<file path="src/rtl/mouse_pkg.sv">
// Shared types and constants for the PS/2 mouse packet assembler.
// Byte1 bit positions follow the standard PS/2 stream packet layout.
package mouse_pkg;

  typedef enum logic [2:0] {
    SEND,
    WAIT_TX,
    WAIT_ACK,
    B1,
    B2,
    B3
  } state_e;

  localparam logic [7:0] PS2_CMD_STREAM_EN = 8'hF4;
  localparam logic [7:0] PS2_ACK           = 8'hFA;

  localparam int TMR_W = 24;

  localparam int BTN_L = 0;
  localparam int BTN_R = 1;
  localparam int BTN_M = 2;
  localparam int SYNC  = 3;
  localparam int XS    = 4;
  localparam int YS    = 5;
  localparam int XO    = 6;
  localparam int YO    = 7;

endpackage

</file>
<file path="src/rtl/mouse_packet_assembler_timeout_counter.sv">
// Saturating idle counter with synchronous clear and a terminal-count flag.
// One instance serves both the ack wait and the inter-byte wait.
module timeout_counter #(
  parameter int W = 24
) (
  input  logic         clk,
  input  logic         reset,
  input  logic         i_clr,
  input  logic         i_en,
  input  logic [W-1:0] i_tc_val,
  output logic         o_tc
);

  logic [W-1:0] r_cnt;

  // NOTE: sequential state uses non-blocking assignments so every register
  // samples the pre-edge values of its neighbours.
  always_ff @(posedge clk) begin
    if (reset || i_clr) begin
      r_cnt <= '0;
    end else if (i_en && (r_cnt != {W{1'b1}})) begin
      r_cnt <= r_cnt + W'(1);
    end
  end

  assign o_tc = i_en && (r_cnt == i_tc_val);

endmodule

</file>
<file path="src/rtl/mouse_packet_assembler.sv">
// Enables PS/2 mouse streaming, then assembles 3-byte packets into signed
// 9-bit X/Y movement and button state, resynchronising on framing errors.
module mouse_packet_assembler
  import mouse_pkg::*;
#(
  parameter logic [7:0]       CMD_EN       = PS2_CMD_STREAM_EN,
  parameter logic [7:0]       ACK_BYTE     = PS2_ACK,
  parameter logic [TMR_W-1:0] ACK_TIMEOUT  = 24'd10_000_000,
  parameter logic [TMR_W-1:0] BYTE_TIMEOUT = 24'd2_000_000
) (
  input  logic       clk,
  input  logic       reset,
  input  logic [7:0] rx_data,
  input  logic       rx_done_tick,
  input  logic       tx_done_tick,
  output logic [7:0] tx_data,
  output logic       wr_ps2,
  output logic [8:0] xm,
  output logic [8:0] ym,
  output logic [2:0] btnm,
  output logic       m_done_tick,
  output logic       init_done,
  output logic       frame_err
);

  state_e           r_state;
  state_e           w_state_next;
  logic [7:0]       r_byte1;
  logic [7:0]       r_byte2;
  logic             r_wr_ps2;
  logic [8:0]       r_xm;
  logic [8:0]       r_ym;
  logic [2:0]       r_btnm;
  logic             r_m_done_tick;
  logic             r_init_done;
  logic             r_frame_err;
  logic             w_tmr_en;
  logic             w_tmr_clr;
  logic             w_tmr_tc;
  logic [TMR_W-1:0] w_tc_val;

  // Ack and inter-byte waits never overlap, so the limit just follows the state.
  assign w_tmr_en  = (r_state == WAIT_ACK) || (r_state == B2) || (r_state == B3);
  assign w_tmr_clr = rx_done_tick || (w_state_next != r_state);
  assign w_tc_val  = (r_state == WAIT_ACK) ? (ACK_TIMEOUT - TMR_W'(1))
                                           : (BYTE_TIMEOUT - TMR_W'(1));

  timeout_counter #(
    .W(TMR_W)
  ) u_timeout (
    .clk     (clk),
    .reset   (reset),
    .i_clr   (w_tmr_clr),
    .i_en    (w_tmr_en),
    .i_tc_val(w_tc_val),
    .o_tc    (w_tmr_tc)
  );

  always_ff @(posedge clk) begin
    if (reset) r_state <= SEND;
    else       r_state <= w_state_next;
  end

  // NOTE: the default assignment first keeps every path assigned, so no
  // latch is inferred for the next-state signal.
  always_comb begin
    w_state_next = r_state;
    case (r_state)
      SEND:     w_state_next = WAIT_TX;
      WAIT_TX:  if (tx_done_tick) w_state_next = WAIT_ACK;
      WAIT_ACK: begin
        if (rx_done_tick) begin
          if (rx_data == ACK_BYTE) w_state_next = B1;
        end else if (w_tmr_tc) begin
          w_state_next = SEND;
        end
      end
      B1:       if (rx_done_tick && rx_data[SYNC]) w_state_next = B2;
      B2:       if (rx_done_tick) w_state_next = B3;
                else if (w_tmr_tc) w_state_next = B1;
      B3:       if (rx_done_tick || w_tmr_tc) w_state_next = B1;
      default:  w_state_next = SEND;
    endcase
  end

  always_ff @(posedge clk) begin
    if (reset) begin
      r_byte1       <= '0;
      r_byte2       <= '0;
      r_wr_ps2      <= 1'b0;
      r_xm          <= '0;
      r_ym          <= '0;
      r_btnm        <= '0;
      r_m_done_tick <= 1'b0;
      r_init_done   <= 1'b0;
      r_frame_err   <= 1'b0;
    end else begin
      r_wr_ps2      <= (r_state == SEND);
      r_m_done_tick <= 1'b0;
      r_frame_err   <= 1'b0;
      case (r_state)
        WAIT_ACK: if (rx_done_tick && (rx_data == ACK_BYTE)) r_init_done <= 1'b1;
        B1: begin
          if (rx_done_tick) begin
            if (rx_data[SYNC]) r_byte1     <= rx_data;
            else               r_frame_err <= 1'b1;
          end
        end
        B2: begin
          if (rx_done_tick)  r_byte2     <= rx_data;
          else if (w_tmr_tc) r_frame_err <= 1'b1;
        end
        B3: begin
          if (rx_done_tick) begin
            r_xm          <= r_byte1[XO] ? 9'd0 : {r_byte1[XS], r_byte2};
            r_ym          <= r_byte1[YO] ? 9'd0 : {r_byte1[YS], rx_data};
            r_btnm        <= {r_byte1[BTN_M], r_byte1[BTN_R], r_byte1[BTN_L]};
            r_m_done_tick <= 1'b1;
          end else if (w_tmr_tc) begin
            r_frame_err <= 1'b1;
          end
        end
        default: ;
      endcase
    end
  end

  assign tx_data     = CMD_EN;
  assign wr_ps2      = r_wr_ps2;
  assign xm          = r_xm;
  assign ym          = r_ym;
  assign btnm        = r_btnm;
  assign m_done_tick = r_m_done_tick;
  assign init_done   = r_init_done;
  assign frame_err   = r_frame_err;

endmodule

</file>
<file path="config.mk">
export PLATFORM = asap7
export DESIGN_NAME = mouse_packet_assembler
export DESIGN_NICKNAME = d
export VERILOG_FILES = /design/src/rtl/mouse_pkg.sv /design/src/rtl/mouse_packet_assembler_timeout_counter.sv /design/src/rtl/mouse_packet_assembler.sv
export SDC_FILE = /design/constraint.sdc
export NUM_CORES = 1
export LEC_CHECK = 0
export BUFFER_PORTS_ARGS = -buffer_cell BUFx2_ASAP7_75t_R
export CORE_UTILIZATION = 40
export CORNER = BC
export CTS_BUF_LIST = BUFx4_ASAP7_75t_R
export CTS_CLUSTER_SIZE = 40
export DETAILED_ROUTE_END_ITERATION = 16
export SLEW_MARGIN = 25
export SYNTH_ARGS = -nofsm -noshare
export SYNTH_HDL_FRONTEND = slang
export SYNTH_SLANG_ARGS = --single-unit
</file>
<file path="constraint.sdc">
# times in ps, capacitances in fF
create_clock -name clk -period 240 [get_ports clk]
set_input_delay 72 -clock clk [delete_from_list [all_inputs] [get_ports clk]]
set_output_delay 72 -clock clk [all_outputs]
set_load 2 [all_outputs]
</file>
* Word level (Yosys, flattened, before mapping)
Index checks and enable logic that the tools add are counted.
** Operators by class
- Multiplexer cells :: 18
- Add/sub/neg operators :: 1
- Reduce and logical (&&, ||, !) cells :: 16
- Eq/ne operators :: 9
- Bitwise gates (word level) :: 1
** Operators with widths (count)
- 24-bit by 1-bit adder with 24-bit output (second input constant) :: 1
- 24-bit == test :: 1
- 24-bit 2-to-1 mux :: 1
- 3-bit 2-to-1 mux :: 8
- 24-bit inequality test (second input constant) :: 1
- 9-bit 2-to-1 mux :: 2
- 3-bit one-hot mux with 6 select lines :: 1
- 8-bit == test (second input constant) :: 1
- 3-bit by 2-bit == test with 1-bit output (second input constant) :: 2
- 3-bit == test (second input constant) :: 2
- 2-bit AND reduction :: 3
- 1-bit logical OR :: 5
- 1-bit 2-to-1 mux :: 5
- 1-bit logical AND :: 4
- 2-bit OR reduction :: 2
- 3-bit by 1-bit == test with 1-bit output (second input constant) :: 1
- 3-bit zero test :: 1
- 3-bit inequality test :: 1
- 3-bit AND reduction :: 1
- 1-bit one-hot mux with 2 select lines :: 1
- 1-bit inverter :: 1
** Storage, ports and cells
- Output and inout bits :: 33
- Input bits :: 12
- Flip-flop bits (word level) :: 68
- Logic and storage cells :: 56

* Longest topological paths before layout
Gate-level depths: netlist of run 1.
- Depth after elaboration :: 10
- Gate-level depth with buffers :: 9
- Mapped depth without buffers :: 6

* Hierarchy
From an unflattened synthesis of run 1, not the netlist that was laid out.
** Unflattened totals
- Cell total of the unflattened synthesis :: 374
- Area total of the unflattened synthesis :: 50.418 sq um
** Modules (own cells, without submodules)
- mouse_packet_assembler :: seq. area each 12.539 sq um, cells an instance 200, instances 1, area each 27.323 sq um
- timeout_counter :: seq. area each 6.998 sq um, cells an instance 174, instances 1, area each 23.095 sq um

* Least setup slack after synthesis of run 1
OpenSTA, ideal clock, no wires.
- Kind :: reg-to-reg
- Start point :: register u_timeout.r_cnt[0]
- End point :: register u_timeout.r_cnt[19]
- Buffers on the path :: 2
- Path slack :: -19.7 ps
- Clock period less this slack :: 259.7 ps
- Setup time :: 5.8 ps
- Required time :: 234.2 ps
- Stages on the path, launching flop included :: 9
- Data arrival time :: 253.8 ps
- Cell sequence :: DFFHQNx1 > OR4x1 > OR4x2 > OR4x1 > OR4x1 > OA211x2 > BUFx6f > BUFx6f > AND4x2
** On the way
- Longest elaborated chain between the ends :: 8
- Elaborated cells between the ends (all ways) :: 15
- Those cells by class :: add/sub (1); eq/ne (3); mux (6); reduce/logical (5)
** Ends and longest elaborated chain
- start: declaration :: line mouse_packet_assembler_timeout_counter.sv:14 : logic [W-1:0] r_cnt;
- start signal: assignment :: line mouse_packet_assembler_timeout_counter.sv:22 : r_cnt <= r_cnt + W'(1);
- 24-bit == test :: line mouse_packet_assembler_timeout_counter.sv:26 : assign o_tc = i_en && (r_cnt == i_tc_val);
- 1-bit logical AND :: line mouse_packet_assembler_timeout_counter.sv:26
- 3-bit 2-to-1 mux, or another cell as far along :: line mouse_packet_assembler.sv:80 : else if (w_tmr_tc) w_state_next = B1;
- 3-bit 2-to-1 mux, on equally long branches :: line mouse_packet_assembler.sv:79, mouse_packet_assembler.sv:72, mouse_packet_assembler.sv:81
- 3-bit one-hot mux with 6 select lines :: line mouse_packet_assembler.sv:68 : case (r_state)
- 3-bit inequality test :: line mouse_packet_assembler.sv:44 : assign w_tmr_clr = rx_done_tick || (w_state_next != r_state);
- 1-bit logical OR :: line mouse_packet_assembler.sv:44
- 1-bit logical OR :: line mouse_packet_assembler_timeout_counter.sv:19 : if (reset || i_clr) begin
Parallel ways exist; a longest one is shown, timed or not.
A chain may end at the register's enable or synchronous reset.

* Worst setup path in the final report of run 1
- Start point :: register u_timeout.r_cnt[3]
- End point :: register u_timeout.r_cnt[19]
Same word-level chain as after synthesis.

==> run_results.csv, run 1 <==
group,metric,value,unit
floorplan,die_area,157,um2
drt,m4_length,68,um
critical_path,cp.required,285,ps
yosys,synth-seq-cells,67,
timing,slew_headroom,75.4,%
critical_path,crit_type,"register to register",
run_status,status,"finished, final reports clean",
drt,wl_per_cell,1.79,um
timing,setup_viol,0,
place,gp_congestion,0.560,
place,portBuffers,36,
yosys,yosysSeqAreaShare,44.1,%
floorplan,core,107,um2
floorplan,io_pins,45,
timing,finalCriticalPeriod,237,ps
drt,drt-total-wl,861,um
yosys,yosysUniqueCellTypes,31,
yosys,postSynthCellCount,329,
timing,fmax,4220,MHz
critical_path,start_kind,"register",
floorplan,rows,38,
critical_path,arrival,282,ps
flow_run,maxCapViolations,0,
timing,worst_pin_slew,78.8,ps
clocking,cts_made_buffers,9,
critical_path,cp_max_fo,12,
drt,wl_m2,365,um
critical_path,path_cells,"OR4x1 -> OR4x2 -> OR4x1 -> OR4x1 -> OA211x2 -> BUFx6f -> AND4x2",
grt,grt_pass1_wl,1360,um
drt,vias,3223,
clocking,clock_latency,47,ps
clocking,cts_tree,"built",
timing,hold_violations,0,
clocking,cts.path.max_buffers,2,
drt,first_pass_iters,4,
critical_path,critical-path-top-delay-family,"simple AND/OR/NAND/NOR gates",
grt,grt_use_total,6.92,%
critical_path,cp_slowest_stage_delay,40,ps
critical_path,end_kind,"register",
timing,period_share,98.8,%
yosys,synthTopCellsByArea,"DFFHQNx1, NAND2x1, OA211x2",
drt,final_antenna_net_count,0,
yosys,syn_avg_cell_area,0.135,um2
timing,timing.hold.ws,33.8,ps
floorplan,die_h,12.5,um
grt,grt_overflow,0,
power_and_ir_drop,total_power,785,uW
yosys,synthDominantCellAreaShare,44.1,%
yosys,yosys_warnings,1,
drt,routed-wl-m3,397,um
critical_path,worst_path_max_delay_cell,"DFFHQNx1",
power_and_ir_drop,power.density,14800,mW/mm2
place,hpwl,636,um
floorplan,start_util,41.3,%
clocking,clock-sinks,67,
power_and_ir_drop,leakage,0.0358,uW
drt,via_per_inst,6.69,
final_layout,drive_gt1_share,41.4,%
grt,grt_pass1_vias,2881,
min_path,hold_path.class,"register to register",
final_layout,layout.nets,413,
drt,drc,0,
final_layout,area_growth,19.9,%
clocking,clockRootBuffer,"BUFx4",
clocking,clk_pin_slew,19,ps
drt,drtIter0Drc,83,
yosys,netlist_area,44.3,um2
floorplan,die_w,12.5,um
power_and_ir_drop,ir_drop,0.00568,V
critical_path,critPathBufInv,1,
timing,slew_viol_final,0,
clocking,htree_levels,3,
final_layout,antenna_cells,0,
grt,grt_max_degree,26,
timing,fin_skew,2.79,ps
yosys,synth_area_leader_cell,"DFFHQNx1",
critical_path,cp_common_cell,"OR4x1",
[final timing paths]
kind,startpoint,to,slack [ps],depth (start not counted)
max,u_timeout.r_cnt[3],u_timeout.r_cnt[19],3,7
min,r_byte2[7],xm[7],34,1
max reg2reg,u_timeout.r_cnt[3],u_timeout.r_cnt[19],3,7
min reg2reg,r_byte2[7],xm[7],34,1
[per-stage QoR]
stage | setup slack, ps | utilization (%) | std cells | area [um2] | setup TNS [ps]
final | 2.99 | 49.4 | 482 | 53.1 | 0
after global routing | -0.229 | 49.4 | 482 | 53.1 | -0.229
after detailed placement | -3.26 | 47.7 | 462 | 51.2 | -51.3
after global placement | -3.49 | 47.7 | 462 | 51.2 | -72.6
after floorplan | -19.7 | - | 335 | 44.6 | -409
after CTS | 0.591 | 49.1 | 478 | 52.8 | 0
[flip-flops by register name, summed over array words and instances (netlist names)]
register and flops:
r_state 3, xm 9, frame_err 1, ym 9, m_done_tick 1, u_timeout.r_cnt 24, r_byte2 8, r_byte1 7
wr_ps2 1, init_done 1, btnm 3
[report_power, final]
part,internal [uW],switching (uW),total (uW)
registers,424,2.85,427
logic,29.6,42.2,71.8
clock network,109,177,286
[cells in the final DEF, fill, tap and decap left out, types with 2 or more instances in the layout]
master	instances
XOR2x2	9
DFFHQNx1	67
INVx6	2
BUFx4	9
NAND2x1	34
INVx1	37
OR3x1	15
AND3x2	12
TIELOx1	3
BUFx2	36
AND2x2	10
BUFx3	42
INVx4	2
AOI211x1	2
OAI22x1	10
AO32x1	9
OR2x2	5
AO21x1	7
NOR2x1	3
AOI21x1	2
OAI21x1	8
AND3x1	4
AND4x1	6
AND4x2	8
OR4x1	16
OA211x2	22
OR5x1	6
BUFx6f	5
TIEHIx1	5
OA21x2	2
[kinds of logic after synthesis]
kind of cell	share of synthesized area [%]
AO/OA/AOI/OAI	17.3
XOR/XNOR	3.26
buffers and inverters	8.75
flip-flops	44.1
other	0.197
AND/OR/NAND/NOR	26.4
[layout make-up]
type                            count  area, um2
Sequential cell                    67       19.5
Tap cell                           76       2.22
Clock buffer                        9      0.919
Clock inverter                      7      0.642
Inverter                           37       1.62
Tie cell                            8      0.350
Fill cell                         544       54.3
Timing Repair Buffer               83       7.03
Multi-Input combinational cell    195       20.8
[synthesized netlist by cell type]
library cell and number:
AO21x1 7, DFFHQNx1 67, OR5x1 6, AND2x2 10, OA21x2 2, OR4x1 16, BUFx2 25, NOR2x1 3
NAND2x1 34, OAI22x1 10, INVx1 37, NAND3x1 1, AOI211x1 2, OR2x2 5, AND3x2 12, AND5x1 1
AO32x1 9, XOR2x2 9, AND4x1 6, OA211x2 22, TIELOx1 1, OR3x1 15, AOI21x1 2, AND3x1 4
OAI21x1 8, BUFx6f 3, AND4x2 8, AO22x1 1, OR4x2 1, TIEHIx1 1, AO221x1 1
[worst reg2reg max path: cells and delay by family, from the launching register on]
| kind | cells | stage delay, ps |
|---|---|---|
| AOI/OAI and AO/OA | 1 | 31 |
| DFF | 1 | 40 |
| buffers and inverters | 1 | 17 |
| and+or+nand+nor | 5 | 147 |
[per-layer routing]
| metal | track usage (%) | share of wire [%] | up-vias |
|---|---|---|---|
| M3 | 12.8 | 46 | 144 |
| M6 | 0 | 0 | 0 |
| M7 | 0 | 0 | - |
| M4 | 2.32 | 7.9 | 34 |
| M1 | - | - | 1293 |
| M2 | 16.5 | 42 | 1752 |
| M5 | 2.37 | 3.5 | 0 |
[what timing repair did]
action                     in CTS  in global routing
gates resized for setup         0                  0
hold buffers                    0                  0
setup endpoints to repair       0                 24
setup buffers                   0                  4
Power figures use the tool's default switching activity.
==> run 2: changes to the inputs <==
--- a/config.mk
+++ b/config.mk
@@ -6,11 +6,15 @@
 export NUM_CORES = 1
 export LEC_CHECK = 0
 export BUFFER_PORTS_ARGS = -buffer_cell BUFx2_ASAP7_75t_R
+export CELL_PAD_IN_SITES_DETAIL_PLACEMENT = 0
+export CELL_PAD_IN_SITES_GLOBAL_PLACEMENT = 1
+export CORE_MARGIN = 0.75
 export CORE_UTILIZATION = 40
 export CORNER = BC
 export CTS_BUF_LIST = BUFx4_ASAP7_75t_R
 export CTS_CLUSTER_SIZE = 40
 export DETAILED_ROUTE_END_ITERATION = 16
+export PLACE_DENSITY_LB_ADDON = 0.1
 export SLEW_MARGIN = 25
 export SYNTH_ARGS = -nofsm -noshare
 export SYNTH_HDL_FRONTEND = slang
==> constraint.sdc (replaced) <==
# times in ps, capacitances in fF
create_clock -name clk -period 270 [get_ports clk]
set_input_delay 81 -clock clk [delete_from_list [all_inputs] [get_ports clk]]
set_output_delay 81 -clock clk [all_outputs]
set_load 2 [all_outputs]
==> run_results.csv, run 2 (synthesis gave the netlist of run 1 again) <==
group,metric,value,unit
run_status,status,"finished, final reports clean",
drt,wl_m2,351,um
place,hpwl,600,um
clocking,cts.path.max_buffers,2,
min_path,min_to,"xm[5]",
drt,drt-total-wl,830,um
critical_path,reg2reg_from,"u_timeout.r_cnt[2]",
critical_path,r2r_cells,7,
timing,slew_viol_final,0,
final_layout,drive_gt1_share,38.2,%
clocking,cts_tree,"built",
floorplan,die_h,12.0,um
floorplan,start_util,41.3,%
min_path,worstHoldStart,"r_byte2[5]",
critical_path,end_kind,"register",
critical_path,ff2ff_setup_slack,12,ps
clocking,cts_made_buffers,9,
grt,grt_overflow,0,
floorplan,core,107,um2
flow_run,maxCapViolations,0,
place,portBuffers,36,
clocking,cts_resized,0,
timing,hold_violations,0,
grt,grt_pass1_wl,1390,um
min_path,hold_path.class,"register to register",
final_layout,antenna_cells,0,
critical_path,cp_slowest_stage_delay,44,ps
drt,vias,3058,
critical_path,critPathBufInv,1,
critical_path,path_cells,"OR4x1 -> OR4x2 -> OR4x1 -> OR4x1 -> OA211x2 -> BUFx6f -> AND4x2",
grt,grt_pass1_vias,2987,
clocking,clockRootBuffer,"BUFx4",
floorplan,die_area,145,um2
power_and_ir_drop,ir_drop,0.00478,V
clocking,clock-sinks,67,
timing,fmax,3880,MHz
grt,grt_max_degree,26,
timing,timing.hold.ws,34.3,ps
critical_path,cp_common_cell,"OR4x1",
drt,wl_per_cell,1.80,um
power_and_ir_drop,leakage,0.0323,uW
clocking,cts_setup_buffers,0,
timing,period_share,95.6,%
clocking,htree_levels,3,
min_path,hold_depth,1,
final_layout,mostFrequentLayoutCells,"DFFHQNx1, INVx1, BUFx2, NAND2x1, BUFx3",
timing,fin_skew,2.86,ps
critical_path,r2r_end,"u_timeout.r_cnt[1]",
clocking,clk_pin_slew,18,ps
drt,m4_length,45,um
floorplan,io_pins,45,
clocking,clock_latency,46,ps
critical_path,critical-path-top-delay-family,"simple AND/OR/NAND/NOR gates",
final_layout,layout.nets,392,
drt,routed-wl-m3,406,um
drt,drtIter0Drc,107,
floorplan,die_w,12.0,um
critical_path,arrival,303,ps
drt,first_pass_iters,2,
clocking,cts_hold_buf,0,
grt,grt_use_total,7.36,%
drt,drc,0,
power_and_ir_drop,power.density,13300,mW/mm2
final_layout,largest_register_ffs,24,
place,gp_congestion,0.547,
drt,via_per_inst,6.63,
timing,setup_viol,0,
critical_path,cp_max_fo,24,
timing,slew_headroom,75.1,%
critical_path,cp.required,315,ps
critical_path,worst_path_max_delay_cell,"DFFHQNx1",
final_layout,top_register,"u_timeout.r_cnt",
drt,final_antenna_net_count,0,
final_layout,area_growth,15.1,%
timing,setup_tns,0,ps
timing,finalCriticalPeriod,258,ps
critical_path,crit_type,"register to register",
timing,rsz0062_at_grt,"no",
critical_path,start_kind,"register",
timing,worst_pin_slew,79.8,ps
floorplan,rows,38,
final_layout,final_common_cell,"DFFHQNx1",
[run 2: cell count changes in the layout (fill, tap and decap cells not counted), sizes merged]
| cell | previous run | this run |
|---|---|---|
| BUF | 92 | 71 |
[run 2: metal layers]
layer  vias up  part of all wire (%)  track usage, %
M4          38                   5.4            1.79
M2        1640                    42            16.6
M6           0                     0               0
M3         129                    49            14.5
M7           -                     0               0
M5           0                   3.4            3.18
M1        1251                     -               -
[run 2: area by class of cell]
class / count / area, um2
repair buffers: 62 / 5.02
inverters: 37 / 1.62
flip-flops and latches: 67 / 19.5
fillers: 593 / 56.4
tie cells: 8 / 0.350
clock inverters: 7 / 0.554
multi-input cells: 195 / 20.8
clock buffers: 9 / 0.919
well taps: 76 / 2.22
[run 2: power by group]
group / total, uW / leakage (uW) / internal, uW / switching, uW
combinational: 59.8 / 0.0202 / 23.0 / 36.7
clock: 242 / 0.00108 / 93.7 / 148
sequential: 380 / 0.0110 / 377 / 2.71
[run 2: worst max-delay path by stage]
stage / startpoint / end / slack (ps) / cells past startpoint
3_5_place_dp: rx_data[3] / u_timeout.r_cnt[8] / 15 / 8
4_1_cts: u_timeout.r_cnt[2] / u_timeout.r_cnt[13] / 15 / 7
6_report: u_timeout.r_cnt[2] / u_timeout.r_cnt[1] / 12 / 7
3_3_place_gp: rx_data[3] / u_timeout.r_cnt[1] / 13 / 8
2_1_floorplan: u_timeout.r_cnt[0] / u_timeout.r_cnt[19] / 10 / 8
5_1_grt: u_timeout.r_cnt[2] / u_timeout.r_cnt[22] / 9 / 7
[run 2: stage by stage]
stage	std cells	area, um2	power, uW	setup WS (ps)	util (%)
6_report	461	51.0	681	12.0	47.5
2_1_floorplan	335	44.6	442	10.3	-
3_5_place_dp	445	49.6	453	15.0	46.1
4_1_cts	461	51.0	685	15.2	47.5
5_1_grt	461	51.0	700	8.75	47.5
3_3_place_gp	445	49.6	454	13.0	46.1
